`src/rtl/shared_bank_rqst_sched_pkg.sv`:
```
// Shared definitions for the shared column-bank request scheduler.
// Holds the width localparams, the FSM state encoding and the
// lowest-set-bit helper used by the priority encoder.
package shared_bank_rqst_sched_pkg;

    localparam int SHARED_BANK_NUM           = 5;
    localparam int RQST_ADDR_BITWIDTH        = 2;
    localparam int GP_ELEMENT_ROW_ADDR_WIDTH = 7;
    localparam int CNT_WIDTH                 = 3;
    localparam int IDX_WIDTH                 = $clog2(SHARED_BANK_NUM);
    localparam int ADDR_VEC_WIDTH            = RQST_ADDR_BITWIDTH * SHARED_BANK_NUM;

    typedef enum logic [1:0] {
        IDLE  = 2'd0,
        ISSUE = 2'd1,
        DONE  = 2'd2
    } state_t;

    // Two's complement trick: v & -v keeps only the lowest set bit.
    function automatic logic [SHARED_BANK_NUM-1:0] lowest_set_onehot(
        input logic [SHARED_BANK_NUM-1:0] v
    );
        return v & (-v);
    endfunction

endpackage

```
`src/rtl/shared_bank_rqst_sched_pri_enc.sv`:
```
// Lowest-index-first priority encoder over the pending requester vector.
// Ports:
//   i_pending  pending shared-bank requests
//   o_onehot   one-hot lowest set bit (0 when nothing pending)
//   o_idx      binary index of that bit, used for address muxing
//   o_last     the selected bit is the only one still pending
module shared_rqst_pri_enc
    import shared_bank_rqst_sched_pkg::*;
(
    input  logic [SHARED_BANK_NUM-1:0] i_pending,
    output logic [SHARED_BANK_NUM-1:0] o_onehot,
    output logic [IDX_WIDTH-1:0]       o_idx,
    output logic                       o_last
);

    assign o_onehot = lowest_set_onehot(i_pending);
    assign o_last   = ((i_pending & ~o_onehot) == '0);

    always_comb begin
        o_idx = '0;
        for (int i = 0; i < SHARED_BANK_NUM; i++) begin
            if (o_onehot[i]) o_idx = IDX_WIDTH'(i);
        end
    end

endmodule

```
`src/rtl/shared_bank_rqst_sched.sv`:
```
// Per-batch scheduler for the shared column banks. A batch of share flags,
// per-requester column addresses and a row offset is accepted in IDLE.
// Requesters with flag 0 get a one-cycle gp1 enable; requesters with flag 1
// are serialised lowest-index-first onto the shared port (valid/ready).
// Ports:
//   sys_clk, rstn              clock, async active-low reset
//   rqst_valid_i/rqst_ready_o  batch handshake
//   share_rqstFlag_i           per-requester shared-bank flag
//   rqst_addr_i, row_addr_i    batch column addresses and row offset
//   gp1_en_o                   one-cycle enable for non-shared requesters
//   gp2_*                      shared-port request (valid/ready, grant, addresses)
//   issue_cnt_o                shared accesses completed in current batch
//   batch_done_o, busy_o       end-of-batch pulse, not-idle status
module shared_bank_rqst_sched
    import shared_bank_rqst_sched_pkg::*;
(
    input  logic                                 sys_clk,
    input  logic                                 rstn,
    input  logic                                 rqst_valid_i,
    output logic                                 rqst_ready_o,
    input  logic [SHARED_BANK_NUM-1:0]           share_rqstFlag_i,
    input  logic [ADDR_VEC_WIDTH-1:0]            rqst_addr_i,
    input  logic [GP_ELEMENT_ROW_ADDR_WIDTH-1:0] row_addr_i,
    output logic [SHARED_BANK_NUM-1:0]           gp1_en_o,
    output logic                                 gp2_valid_o,
    input  logic                                 gp2_ready_i,
    output logic [SHARED_BANK_NUM-1:0]           gp2_grant_o,
    output logic [RQST_ADDR_BITWIDTH-1:0]        gp2_addr_o,
    output logic [GP_ELEMENT_ROW_ADDR_WIDTH-1:0] gp2_row_addr_o,
    output logic [CNT_WIDTH-1:0]                 issue_cnt_o,
    output logic                                 batch_done_o,
    output logic                                 busy_o
);

    state_t                             r_state, w_state_nxt;
    logic [SHARED_BANK_NUM-1:0]         r_pending;
    logic [ADDR_VEC_WIDTH-1:0]          r_addr;
    logic [GP_ELEMENT_ROW_ADDR_WIDTH-1:0] r_row;
    logic [CNT_WIDTH-1:0]               r_cnt;
    logic [SHARED_BANK_NUM-1:0]         r_gp1_en;

    logic [SHARED_BANK_NUM-1:0]         w_onehot;
    logic [IDX_WIDTH-1:0]               w_idx;
    logic                               w_last;
    logic                               w_accept;
    logic                               w_fire;

    shared_rqst_pri_enc u_pri_enc (
        .i_pending (r_pending),
        .o_onehot  (w_onehot),
        .o_idx     (w_idx),
        .o_last    (w_last)
    );

    assign w_accept = (r_state == IDLE)  && rqst_valid_i;
    assign w_fire   = (r_state == ISSUE) && gp2_ready_i;

    always_ff @(posedge sys_clk or negedge rstn) begin
        if (!rstn) r_state <= IDLE;
        else       r_state <= w_state_nxt;
    end

    always_comb begin
        w_state_nxt = r_state;
        case (r_state)
            IDLE:    if (rqst_valid_i) w_state_nxt = (share_rqstFlag_i != '0) ? ISSUE : DONE;
            ISSUE:   if (gp2_ready_i && w_last) w_state_nxt = DONE;
            DONE:    w_state_nxt = IDLE;
            default: w_state_nxt = IDLE;
        endcase
    end

    // Pending/address/row are only loaded on acceptance, so the granted
    // requester and its addresses hold steady under backpressure.
    always_ff @(posedge sys_clk or negedge rstn) begin
        if (!rstn) begin
            r_pending <= '0;
            r_addr    <= '0;
            r_row     <= '0;
            r_cnt     <= '0;
            r_gp1_en  <= '0;
        end else begin
            r_gp1_en <= w_accept ? ~share_rqstFlag_i : '0;
            if (w_accept) begin
                r_pending <= share_rqstFlag_i;
                r_addr    <= rqst_addr_i;
                r_row     <= row_addr_i;
                r_cnt     <= '0;
            end else if (w_fire) begin
                r_pending <= r_pending & ~w_onehot;
                r_cnt     <= r_cnt + 1'b1;
            end
        end
    end

    assign rqst_ready_o   = (r_state == IDLE);
    assign busy_o         = (r_state != IDLE);
    assign batch_done_o   = (r_state == DONE);
    assign gp2_valid_o    = (r_state == ISSUE);
    assign gp2_grant_o    = gp2_valid_o ? w_onehot : '0;
    assign gp2_addr_o     = gp2_valid_o ? r_addr[w_idx*RQST_ADDR_BITWIDTH +: RQST_ADDR_BITWIDTH] : '0;
    assign gp2_row_addr_o = r_row;
    assign issue_cnt_o    = r_cnt;
    assign gp1_en_o       = r_gp1_en;

endmodule

```
`config.mk`:
```
export PLATFORM = ihp-sg13g2
export DESIGN_NAME = shared_bank_rqst_sched
export DESIGN_NICKNAME = d
export VERILOG_FILES = /design/src/rtl/shared_bank_rqst_sched_pkg.sv /design/src/rtl/shared_bank_rqst_sched_pri_enc.sv /design/src/rtl/shared_bank_rqst_sched.sv
export SDC_FILE = /design/constraint.sdc
export NUM_CORES = 1
export LEC_CHECK = 0
export BUFFER_PORTS_ARGS = -buffer_cell sg13g2_buf_2
export CORE_MARGIN = 20
export CORE_UTILIZATION = 40
export CTS_CLUSTER_DIAMETER = 120
export DETAILED_ROUTE_END_ITERATION = 16
export PLACE_DENSITY_LB_ADDON = 0.05
export SLEW_MARGIN = 20
export SYNTH_ARGS = -nofsm -noshare
export SYNTH_HDL_FRONTEND = slang
export SYNTH_SLANG_ARGS = --single-unit
```
`constraint.sdc`:
```
create_clock -name sys_clk -period 2.92 [get_ports sys_clk]
set_clock_uncertainty 0.05 [all_clocks]
set_input_delay 0.438 -clock sys_clk [delete_from_list [all_inputs] [get_ports sys_clk]]
set_output_delay 0.438 -clock sys_clk [all_outputs]
set_load 0.01 [all_outputs]
```
==> metrics.log, run 1 <==
INFO  metric result_of_the_run = completed
INFO  metric routedWlPerCell = 27.2 um
INFO  metric cts.repair.resized = 0
INFO  metric combinational_family_with_the_most_area_after_synthesis = simple AND/OR/NAND/NOR gates
INFO  metric final.setup.tns = 0 ns
INFO  metric cts_root_buffer = sg13g2_buf_4
INFO  metric worstReg2RegStart = r_state[0]
INFO  metric rows = 21
INFO  metric globalRoute.totalOverflow = 0
INFO  metric r2r_slack = 1.59 ns
INFO  metric dieHeight = 123 um
INFO  metric grtUsagemetal4 = 0%
INFO  metric post_synth_instance_area = 2740 um^2
INFO  metric post_cts_hold_buffer_count = 0
INFO  metric worst_r2r_endpoint = r_addr[0]
INFO  metric initial_cell_density_of_the_core = 41.9%
INFO  metric finalInstanceArea = 3270 um^2
INFO  metric synth.net_count = 161
INFO  metric drtIter0Drc = 47
INFO  metric design.die.area = 15100 um^2
INFO  metric path_clk_slew = 0.04 ns
INFO  metric worstHoldStart = gp2_row_addr_o[6]
INFO  metric final_net_count = 226
INFO  metric compound_gate_fraction_of_synth_area = 9.85%
INFO  metric holdCritPathClass = reg -> reg
INFO  metric number_of_tap_cells_inserted = 0
INFO  metric cts_tree = done
INFO  metric final_weighted_congestion_in_routability_driven_placement = 0.525
INFO  metric hpwlAfterDp = 4.31 mm
INFO  metric route.layer.metal2.wl = 2.75 mm
INFO  metric yosysWarningCount = 1
INFO  metric postCtsSetupRepairBufs = 0
INFO  metric yosys.area_share.xor_xnor = 1.06%
INFO  metric number_of_max_fanout_violations_in_the_final_report = 0
INFO  metric synth.mux.area_fraction = 11.9%
INFO  metric worst-slew-pin-transition = 0.368 ns
INFO  metric global_route.usage.metal3 = 8.68%
INFO  metric antenna_violating_nets_post_route = 0
INFO  metric floorplan.io_pins = 52
INFO  metric global_route.usage.metal2 = 12.5%
INFO  metric fraction_of_layout_cells_with_a_size_suffix_above_1 = 33.3%
INFO  metric cts_max_path_buffers = 2
INFO  metric drv.max_cap_violation_count = 0
INFO  metric track_usage = 5.18%
INFO  metric wl_metal3 = 2.57 mm
INFO  metric num_vias = 1134
INFO  metric worst_hold_path.num_cells = 1
INFO  metric initial_antenna_violation_count = 0
INFO  metric leakage_power_total = 219 nW
INFO  metric busiest_layer = Metal2
INFO  metric hold_viol = 0
INFO  metric metal4_length = 66 um
INFO  metric worst-endpoint-arrival = 1.07 ns
INFO  metric first_pass_iters = 4
INFO  metric required = 2.43 ns
INFO  metric fp.dieW = 123 um
INFO  metric worst-setup-path-type = reg -> out
INFO  metric maxClockFrequency = 640 MHz
INFO  metric postRouteWirelength = 5.39 mm
INFO  metric critPathMaxFanout = 7
INFO  metric dp_worst_setup_slack = 1.41 ns
INFO  metric final.setup.worst_slack = 1.36 ns
INFO  metric core_area = 6550 um^2
INFO  metric vdd_drop_max = 4.08 mV
INFO  metric largest_net_degree_at_the_start_of_global_routing = 9
INFO  metric ys_seq_area_share = 57.1%
INFO  metric cts_made_buffers = 9
INFO  metric postSynthCellCount = 135
INFO  metric setup_viol_count_final = 0
INFO  metric crit_path_start_kind = flop
INFO  metric time_the_final_worst_path_needs_with_i_o_delays_and_setup = 1.56 ns
INFO  metric final.period_utilization = 53.5%
INFO  metric grt_first_pass_wirelength = 8.40 mm
INFO  metric dpl_cell_area = 3140 um^2
INFO  metric yosys.cell_types.count = 27
INFO  metric h-tree-depth = 3
INFO  metric placement.io_buffers = 51
INFO  metric grt_pass1_vias = 1244
INFO  metric area.growth.synth_to_final = 19.3%
INFO  metric post_drt_via_cell_ratio = 5.73
INFO  metric cp-end-kind = output port
INFO  metric timing_max_transition_violations_final = 0
INFO  metric avgSynthCellArea = 20.3 um^2
INFO  metric depth_of_the_worst_register_to_register_path = 5
INFO  metric yosys_reg_bits = 32
INFO  metric cts_num_sinks = 32
INFO  metric worstSkewPairLatency = 0.22 ns
INFO  metric post_synth_and_or_nand_nor_area_fraction = 13.8%
INFO  metric timing.hold.worst_endpoint = gp2_row_addr_o[6]
INFO  metric max_slew_margin = 85.3%
INFO  metric power_density = 507 nW/um^2
INFO  metric insertedDiodeCount = 0
INFO  metric drcViolationCount = 0
INFO  metric grt_setup_unrepaired = no
[flip-flops by register name, summed over array words and instances, names as in the netlist]
signal	count
r_state	2
issue_cnt_o	3
r_addr	10
gp1_en_o	5
r_pending	5
gp2_row_addr_o	7
[cell type report]
cell class                 instances  area (um^2)
fill                             397         3280
timing repair buffer              61          535
sequential                        32         1570
multi-input combinational         90         1010
inverter                           6         34.5
clock buffer                       9          131
[logic make-up after synthesis]
| logic type | after synthesis |
|---|---|
| simple gates | 43 |
| flops | 32 |
| compound gates | 27 |
| mux | 18 |
| buf+inv | 13 |
| xor+xnor | 2 |
[per-layer routing]
metal   up-vias  part of all wire, %
Metal1      617                    -
Metal2      509                   51
Metal3        8                   48
Metal4        0                  1.2
Metal5        -                    0
[report_power, final]
| group | switching [W] | internal (W) | total, W |
|---|---|---|---|
| Sequential | 0.0000817 | 0.000850 | 0.000931 |
| Clock | 0.0000963 | 0.000112 | 0.000209 |
| Combinational | 0.000255 | 0.000264 | 0.000519 |
[how the worst max path moves through the flow]
stage / start / end / slack (ns)
2_1_floorplan: r_pending[0] / gp2_addr_o[0] / 1.76
3_3_place_gp: rqst_valid_i / r_addr[4] / 1.47
3_5_place_dp: rqst_valid_i / r_addr[0] / 1.41
4_1_cts: r_pending[1] / gp2_addr_o[1] / 1.34
5_1_grt: r_pending[1] / gp2_addr_o[1] / 1.23
6_report: r_pending[1] / gp2_addr_o[1] / 1.36
[stage by stage]
| step | total power (W) | hold slack [ns] | util [%] | cells |
|---|---|---|---|---|
| detailed placement | 0.00146 | 0.259 | 48.0 | 189 |
| CTS | 0.00168 | 0.272 | 49.9 | 198 |
| global placement | 0.00146 | 0.258 | 48.0 | 189 |
| global route | 0.00176 | 0.278 | 49.9 | 198 |
| finish | 0.00166 | 0.266 | 49.9 | 198 |
| floorplan | 0.00130 | 0.249 | - | 135 |
[cell usage after synthesis]
| cell type | n | area, um^2 |
|---|---|---|
| sg13g2_nor2b_1 | 2 | 18.1 |
| sg13g2_xor2_1 | 2 | 29.0 |
| sg13g2_nand3b_1 | 1 | 12.7 |
| sg13g2_mux2_1 | 18 | 327 |
| sg13g2_nand3_1 | 5 | 45.4 |
| sg13g2_and2_1 | 3 | 27.2 |
| sg13g2_dfrbpq_1 | 32 | 1570 |
| sg13g2_nand4_1 | 1 | 10.9 |
| sg13g2_or3_1 | 1 | 12.7 |
| sg13g2_buf_16 | 1 | 45.4 |
| sg13g2_nand2b_2 | 1 | 14.5 |
| sg13g2_inv_2 | 1 | 7.26 |
| sg13g2_nor4_1 | 2 | 21.8 |
| sg13g2_inv_1 | 5 | 27.2 |
| sg13g2_nor3_1 | 2 | 18.1 |
| sg13g2_buf_1 | 2 | 14.5 |
| sg13g2_buf_8 | 2 | 47.2 |
| sg13g2_a22oi_1 | 2 | 21.7 |
| sg13g2_nor2_2 | 3 | 32.7 |
| sg13g2_nand2_1 | 11 | 79.8 |
| sg13g2_buf_4 | 2 | 29.0 |
| sg13g2_or2_1 | 1 | 9.07 |
| sg13g2_a21oi_1 | 6 | 54.4 |
| sg13g2_nor2_1 | 9 | 65.3 |
| sg13g2_o21ai_1 | 13 | 118 |
| sg13g2_a21o_1 | 6 | 76.2 |
| sg13g2_or2_2 | 1 | 10.9 |
[cell usage in the layout, fill, tap and decap left out]
cell	count
sg13g2_nor3_1	2
sg13g2_inv_2	1
sg13g2_inv_1	5
sg13g2_a21oi_1	6
sg13g2_and2_1	3
sg13g2_nand4_1	1
sg13g2_or2_2	1
sg13g2_mux2_1	18
sg13g2_nand3b_1	1
sg13g2_nor4_1	2
sg13g2_xor2_1	2
sg13g2_nand3_1	5
sg13g2_a21o_1	6
sg13g2_nand2_1	11
sg13g2_or3_1	1
sg13g2_nor2_2	3
sg13g2_nor2b_1	2
sg13g2_buf_4	9
sg13g2_buf_2	51
sg13g2_o21ai_1	13
sg13g2_buf_1	10
sg13g2_a22oi_1	2
sg13g2_dfrbpq_1	32
sg13g2_nand2b_2	1
sg13g2_or2_1	1
sg13g2_nor2_1	9
[worst max-delay path: stages, from the launching register on]
cell and delay, ns:
sg13g2_dfrbpq_1 0.24, sg13g2_nor2_2 0.12, sg13g2_nand3_1 0.19, sg13g2_o21ai_1 0.14, sg13g2_a21oi_1 0.06, sg13g2_buf_2 0.10
No activity file was read; power rests on OpenSTA's default activity.
==> run 2: changes to the inputs <==
- ABC_AREA: default -> 1
- clock period: 2.92 -> 1.4 ns (I/O delays scaled with it)
==> metrics.log, run 2 <==
INFO  metric cts_root_buffer = sg13g2_buf_4
INFO  metric h-tree-depth = 3 (unchanged)
INFO  metric final.setup.tns = 0 ns (unchanged)
INFO  metric finalHoldWorstSlack = 0.0775 ns (-0.188 ns)
INFO  metric synthDominantCellAreaShare = 57.0% (-0.11 points)
INFO  metric first_pass_iters = 4 (unchanged)
INFO  metric max_stage_delay = 0.22 ns (-0.02 ns)
INFO  metric synth.net_count = 187 (+16%)
INFO  metric ys_top_cells_by_count = 32 x sg13g2_dfrbpq_1, 21 x sg13g2_nand2_1, 21 x sg13g2_nor2_1
INFO  metric insertedDiodeCount = 0 (unchanged)
INFO  metric yosys.cell_types.count = 22 (-19%)
INFO  metric antenna_violating_nets_post_route = 0 (unchanged)
INFO  metric dominant_cell_type_by_area_after_synthesis = sg13g2_dfrbpq_1
INFO  metric critPathMaxFanout = 5 (-2)
INFO  metric synth_top_flop_cell = sg13g2_dfrbpq_1
INFO  metric worstPathBufferInverterCount = 1 (unchanged)
INFO  metric postSynthCellCount = 161 (+19%)
INFO  metric final_weighted_congestion_in_routability_driven_placement = 0.543 (+3.5%)
INFO  metric worstReg2RegStart = r_state[1]
INFO  metric postRouteWirelength = 5.65 mm (+5.0%)
INFO  metric cts_made_buffers = 9 (unchanged)
INFO  metric dpl_cell_area = 3240 um^2 (+3.1%)
INFO  metric fraction_of_layout_cells_with_a_size_suffix_above_1 = 32.8% (-0.57 points)
INFO  metric worstSkewPairLatency = 0.22 ns (about the same)
INFO  metric cts_max_path_buffers = 2 (unchanged)
INFO  metric initial_antenna_violation_count = 0 (unchanged)
INFO  metric final_net_count = 263 (+16%)
INFO  metric nFillCells = 391 (-1.5%)
INFO  metric drv.max_cap_violation_count = 0 (unchanged)
INFO  metric most-common-layout-cells = 52 x sg13g2_buf_2, 28 x sg13g2_dfrbpq_1, 20 x sg13g2_nand2_1, 20 x sg13g2_nor2_1, 17 x sg13g2_inv_1
INFO  metric initial_cell_density_of_the_core = 41.9% (+0.083 points)
INFO  metric floorplan.io_pins = 52 (unchanged)
INFO  metric number_of_max_fanout_violations_in_the_final_report = 0 (unchanged)
INFO  metric post_synth_instance_area = 2750 um^2 (+0.20%)
INFO  metric cts_tree = done
INFO  metric synth.area.top_cells = sg13g2_dfrbpq_1 57%, sg13g2_mux2_1 8.6%, sg13g2_nand2_1 5.5%
INFO  metric dp_worst_setup_slack = 0.195 ns (-1.22 ns)
INFO  metric worst-endpoint-arrival = 1.08 ns (about the same)
INFO  metric startpoint = r_pending[3]
INFO  metric result_of_the_run = completed
INFO  metric num_vias = 1259 (+11%)
INFO  metric track_usage = 5.39% (+0.21 points)
INFO  metric rows = 21 (unchanged)
INFO  metric maxClockFrequency = 748 MHz
INFO  metric dieHeight = 123 um (about the same)
INFO  metric crit_path_start_kind = flop
INFO  metric globalRoute.totalOverflow = 0 (unchanged)
INFO  metric cts_num_sinks = 32 (unchanged)
INFO  metric post_cts_hold_buffer_count = 0 (unchanged)
INFO  metric worst-setup-path-type = reg -> out
INFO  metric drcViolationCount = 0 (unchanged)
INFO  metric synthMostInstantiatedCell = sg13g2_dfrbpq_1
INFO  metric placement.io_buffers = 51 (unchanged)
INFO  metric vdd_drop_max = 9.87 mV (+140%)
INFO  metric path_clk_slew = 0.04 ns (about the same)
INFO  metric hpwlAfterDp = 4.52 mm (+4.8%)
INFO  metric max_slew_margin = 87.5% (+2.1 points)
INFO  metric largest_reg_flops = 10 (unchanged)
INFO  metric sequential_cell_area = 1570 um^2 (+0.46%)
INFO  metric leakage_power_total = 210 nW (-3.9%)
INFO  metric worst-slew-pin-transition = 0.314 ns (-0.0536 ns)
INFO  metric area.growth.synth_to_final = 25.5%
INFO  metric finalInstanceArea = 3450 um^2 (+5.4%)
INFO  metric timing_max_transition_violations_final = 0 (unchanged)
INFO  metric final.period_utilization = 95.5%
INFO  metric post_drt_via_cell_ratio = 5.36 (-6.5%)
INFO  metric max_flop_register = r_addr
INFO  metric cell_class_contributing_the_biggest_share_of_worst_path_delay = compound AO/OA/AOI/OAI gates
INFO  metric design.die.area = 15100 um^2 (+0.13%)
INFO  metric cp-end-kind = output port
INFO  metric core_area = 6550 um^2 (unchanged)
INFO  metric required = 1.14 ns (-1.29 ns)
INFO  metric time_the_final_worst_path_needs_with_i_o_delays_and_setup = 1.34 ns
INFO  metric yosysWarningCount = 1 (unchanged)
INFO  metric grt_setup_unrepaired = yes
INFO  metric finalCoreUtilization = 52.7% (+2.7 points)
INFO  metric yosys_reg_bits = 32 (unchanged)
INFO  metric drtIter0Drc = 60 (+28%)
INFO  metric grt_pass1_vias = 1364 (+9.6%)
INFO  metric multi_input_area = 1030 um^2 (+2.3%)
INFO  metric most_frequent_standard_cell_in_the_layout_excluding_fill_and_tap_cells = sg13g2_buf_2
INFO  metric setup_viol_count_final = 0 (unchanged)
INFO  metric holdCritPathClass = in -> reg
INFO  metric power_density = 1040 nW/um^2 (+110%)
INFO  metric largest_net_degree_at_the_start_of_global_routing = 9 (unchanged)
INFO  metric ys_seq_area_share = 57.0% (-0.11 points)
INFO  metric routedWlPerCell = 24.1 um (-12%)
INFO  metric grt_first_pass_wirelength = 8.65 mm (+2.9%)
INFO  metric fp.dieW = 123 um (about the same)
INFO  metric critical_path.cell_chain = o21ai_1 > nand3_1 > a21oi_1 > nor2b_1 > buf_2
INFO  metric hold_viol = 0 (unchanged)
INFO  metric final.setup.worst_slack = 0.0636 ns (-1.29 ns)
INFO  metric avgSynthCellArea = 17.1 um^2 (-16%)
INFO  metric critPathSlowestCell = sg13g2_o21ai_1
INFO  metric number_of_tap_cells_inserted = 0 (unchanged)
INFO  metric worstHoldStart = share_rqstFlag_i[2]
run 2: changes by cell type in the layout (fill, tap and decap cells not counted), moves of 5 or more:
cell,before,now
sg13g2_inv_1,5,17
sg13g2_nor2_1,9,20
sg13g2_nand2_1,11,20
sg13g2_a21oi_1,6,13
sg13g2_o21ai_1,13,6
sg13g2_a21o_1,6,0
sg13g2_buf_1,10,16
sg13g2_mux2_1,18,13
run 2: repair_timing:
action / CTS / global route
setup endpoints to repair: 2 / 2
gates cloned: 0 / 0
pin swaps: 0 / 3
resized for setup: 1 / 5
setup buffers: 3 / 5
run 2: cells by family after synthesis:
| logic type | count (synthesis) | synth area share, % |
|---|---|---|
| and+or+nand+nor | 71 | 21.5 |
| muxes | 13 | 8.58 |
| AOI/OAI and AO/OA | 21 | 7.06 |
| buffers and inverters | 24 | 5.81 |
| DFF | 32 | 57.0 |
run 2: final timing paths:
kind	end	slack, ns	depth (start not counted)
worst max-delay path	gp2_addr_o[1]	0.06	5
worst min-delay path	gp1_en_o[2]	0.08	2
worst max register to register	issue_cnt_o[2]	0.28	7
worst min register to register	r_addr[3]	0.25	2
max in group asynchronous	r_addr[3]	0.72	3
min in group asynchronous	gp2_row_addr_o[6]	0.17	1
run 2: metrics by stage:
step                power, W  cells
global placement     0.00309    218
detailed placement   0.00312    218
global route         0.00382    235
finish               0.00359    235
floorplan            0.00269    161
CTS                  0.00358    230
run 2: metal layers:
metal / part of all wire [%] / track usage [%] / routed length [um]
Metal2: 47 / 11.8 / 2650
Metal4: 1.2 / 0 / 66
Metal3: 51 / 9.97 / 2910
Metal5: 0.48 / 0 / 27
run 2: final cells by class:
type,count,area share (%)
Inverter,20,3.31
Sequential cell,32,45.6
Multi-Input combinational cell,105,29.8
Timing Repair Buffer,69,17.5
Clock buffer,9,3.79
run 2: power breakdown:
group	total, W	internal [W]	switching [W]
sequential	0.00195	0.00180	0.000149
clock	0.000436	0.000234	0.000201
combinational	0.00121	0.000571	0.000639
==> run 3: changes to the inputs <==
- ABC_AREA: 1 -> default
- PLACE_DENSITY: default -> 0.68
- PLACE_DENSITY_LB_ADDON: 0.05 -> default
- TNS_END_PERCENT: default -> 10
==> metrics.log, run 3 (synthesized netlist as in run 1, its figures left out) <==
INFO  metric finalHoldWorstSlack = 0.0833 ns (+0.00577 ns)
INFO  metric critPathMaxFanout = 7 (+2)
INFO  metric area.growth.synth_to_final = 19.3%
INFO  metric cts.repair.resized = 0 (-1)
INFO  metric number_of_tap_cells_inserted = 0 (unchanged)
INFO  metric number_of_max_fanout_violations_in_the_final_report = 0 (unchanged)
INFO  metric worstReg2RegStart = r_state[0]
INFO  metric worst_hold_path.num_cells = 2 (unchanged)
INFO  metric worst-setup-path-type = reg -> out
INFO  metric r2r_slack = 0.26 ns (-0.02 ns)
INFO  metric time_the_final_worst_path_needs_with_i_o_delays_and_setup = 1.31 ns (-0.0242 ns)
INFO  metric critical_path.cell_chain = nor2_2 > nand3_1 > o21ai_1 > a21oi_1 > buf_2
INFO  metric metal4_length = 29 um (-56%)
INFO  metric drtIter0Drc = 82 (+37%)
INFO  metric power_density = 1060 nW/um^2 (+1.8%)
INFO  metric h-tree-depth = 3 (unchanged)
INFO  metric final_weighted_congestion_in_routability_driven_placement = 0.549 (+1.1%)
INFO  metric routedWlPerCell = 28.0 um (+16%)
INFO  metric grt_setup_unrepaired = no
INFO  metric final_net_count = 226 (-14%)
INFO  metric first_pass_iters = 4 (unchanged)
INFO  metric critPathSlowestCell = sg13g2_dfrbpq_1
INFO  metric holdCritPathClass = in -> reg
INFO  metric post-layout-total-power = 0.00347 W (-3.5%)
INFO  metric post_drt_via_cell_ratio = 5.74 (+7.1%)
INFO  metric initial_antenna_violation_count = 0 (unchanged)
INFO  metric cts_made_buffers = 9 (unchanged)
INFO  metric wl_metal3 = 2.38 mm (-18%)
INFO  metric design.die.area = 15100 um^2 (-0.13%)
INFO  metric globalRoute.totalOverflow = 0 (unchanged)
INFO  metric worstSkewPairLatency = 0.22 ns (about the same)
INFO  metric setup_viol_count_final = 0 (unchanged)
INFO  metric dieHeight = 123 um (about the same)
INFO  metric largest_net_degree_at_the_start_of_global_routing = 9 (unchanged)
INFO  metric floorplan.io_pins = 52 (unchanged)
INFO  metric fp.dieW = 123 um (about the same)
INFO  metric path_clk_slew = 0.04 ns (about the same)
INFO  metric max_flop_register = r_addr
INFO  metric core_area = 6550 um^2 (unchanged)
INFO  metric worst-endpoint-arrival = 1.05 ns (-0.03 ns)
INFO  metric worst-slew-pin-transition = 0.319 ns (+0.00494 ns)
INFO  metric cts_num_sinks = 32 (unchanged)
INFO  metric grt_first_pass_wirelength = 8.58 mm (-0.83%)
INFO  metric final.period_utilization = 93.7% (-1.7 points)
INFO  metric post_cts_hold_buffer_count = 0 (unchanged)
INFO  metric cts_tree = done
INFO  metric max_slew_margin = 87.3% (-0.20 points)
INFO  metric worstHoldStart = share_rqstFlag_i[0]
INFO  metric postCtsSetupRepairBufs = 0 (-3)
INFO  metric timing_max_transition_violations_final = 0 (unchanged)
INFO  metric cts_max_path_buffers = 2 (unchanged)
INFO  metric drcViolationCount = 0 (unchanged)
INFO  metric required = 1.14 ns (about the same)
INFO  metric leakage_power_total = 223 nW (+6.1%)
INFO  metric num_vias = 1136 (-9.8%)
INFO  metric fraction_of_layout_cells_with_a_size_suffix_above_1 = 33.3% (+0.57 points)
INFO  metric insertedDiodeCount = 0 (unchanged)
INFO  metric dpl_cell_area = 3140 um^2 (-3.0%)
INFO  metric grt_pass1_vias = 1246 (-8.7%)
INFO  metric finalInstanceArea = 3270 um^2 (-5.2%)
INFO  metric depth_of_the_worst_register_to_register_path = 4 (-3)
INFO  metric cts_root_buffer = sg13g2_buf_4
INFO  metric track_usage = 5.19% (-0.21 points)
INFO  metric largest_reg_flops = 10 (unchanged)
INFO  metric crit_path_start_kind = flop
INFO  metric rows = 21 (unchanged)
INFO  metric timing.hold.worst_endpoint = gp1_en_o[0]
INFO  metric hold_viol = 0 (unchanged)
INFO  metric hpwlAfterDp = 4.54 mm (+0.56%)
INFO  metric initial_cell_density_of_the_core = 41.9% (-0.083 points)
INFO  metric finalCoreUtilization = 49.9% (-2.7 points)
INFO  metric drv.max_cap_violation_count = 0 (unchanged)
INFO  metric final.setup.tns = 0 ns (unchanged)
INFO  metric most_frequent_standard_cell_in_the_layout_excluding_fill_and_tap_cells = sg13g2_buf_2
INFO  metric result_of_the_run = completed
INFO  metric antenna_violating_nets_post_route = 0 (unchanged)
INFO  metric nFillCells = 381 (-2.6%)
INFO  metric cp-end-kind = output port
INFO  metric placement.io_buffers = 51 (unchanged)
INFO  metric route.layer.metal2.wl = 3.13 mm (+18%)
INFO  metric vdd_drop_max = 5.66 mV (-43%)
INFO  metric worst_r2r_endpoint = r_addr[6]
INFO  metric most-common-layout-cells = 51 x sg13g2_buf_2, 32 x sg13g2_dfrbpq_1, 18 x sg13g2_mux2_1
INFO  metric max_stage_delay = 0.24 ns (+0.02 ns)
INFO  metric postRouteWirelength = 5.54 mm (-2.1%)
INFO  metric maxClockFrequency = 762 MHz (+1.8%)
[run 3: cell types whose count changed in the layout (fill, tap and decap cells not counted), moves of 4 or more]
cell,change
sg13g2_inv_1,-12
sg13g2_nor2_1,-11
sg13g2_nand2_1,-9
sg13g2_a21oi_1,-7
sg13g2_o21ai_1,+7
sg13g2_a21o_1,+6
sg13g2_buf_1,-6
sg13g2_mux2_1,+5
sg13g2_dfrbpq_1,+4
sg13g2_dfrbpq_2,-4
sg13g2_nor2b_1,-4
[run 3: worst max path at each step]
stage / start / slack [ns] / cells after the start / to
after CTS: r_pending[1] / 0.07 / 5 / gp2_addr_o[0]
after floorplan: r_pending[0] / 0.47 / 5 / gp2_addr_o[0]
after global placement: r_state[0] / 0.29 / 4 / gp2_row_addr_o[5]
after global routing: r_pending[1] / 0.008 / 5 / gp2_addr_o[1]
final: r_pending[1] / 0.09 / 5 / gp2_addr_o[0]
after detailed placement: r_state[0] / 0.27 / 4 / r_addr[6]
[run 3: per-layer routing]
metal,up-vias,GRT usage (%),share of wire (%)
Metal1,620,-,-
Metal2,509,13.6,56
Metal3,7,7.91,43
Metal4,0,0,0.52
Metal5,-,0,0
[run 3: worst max-delay path: cells and delay by family (launching register included)]
| kind | cells | cell delay, ns |
|---|---|---|
| compound gates | 2 | 0.19 |
| flops | 1 | 0.24 |
| simple gates | 2 | 0.31 |
| buf+inv | 1 | 0.10 |
[run 3: where the power goes]
part / total, W / switching (W) / internal, W
clock: 0.000433 / 0.000199 / 0.000234
combinational: 0.00108 / 0.000527 / 0.000551
sequential: 0.00196 / 0.000184 / 0.00177
total: 0.00347 / 0.000909 / 0.00256
[run 3: cell type report]
| class | count | area [um^2] | share of cell area (%) |
|---|---|---|---|
| flip-flops and latches | 32 | 1570 | 47.9 |
| multi-input cells | 90 | 1010 | 30.7 |
| inverters | 6 | 34.5 | 1.05 |
| repair buffers | 61 | 535 | 16.4 |
| clock buffers | 9 | 131 | 3.99 |
[run 3: stage by stage]
| step | worst slack, ns | instances |
|---|---|---|
| finish | 0.0878 | 198 |
| global route | 0.00757 | 198 |
| CTS | 0.0709 | 198 |
| detailed placement | 0.269 | 189 |
| global placement | 0.294 | 189 |
| floorplan | 0.470 | 135 |
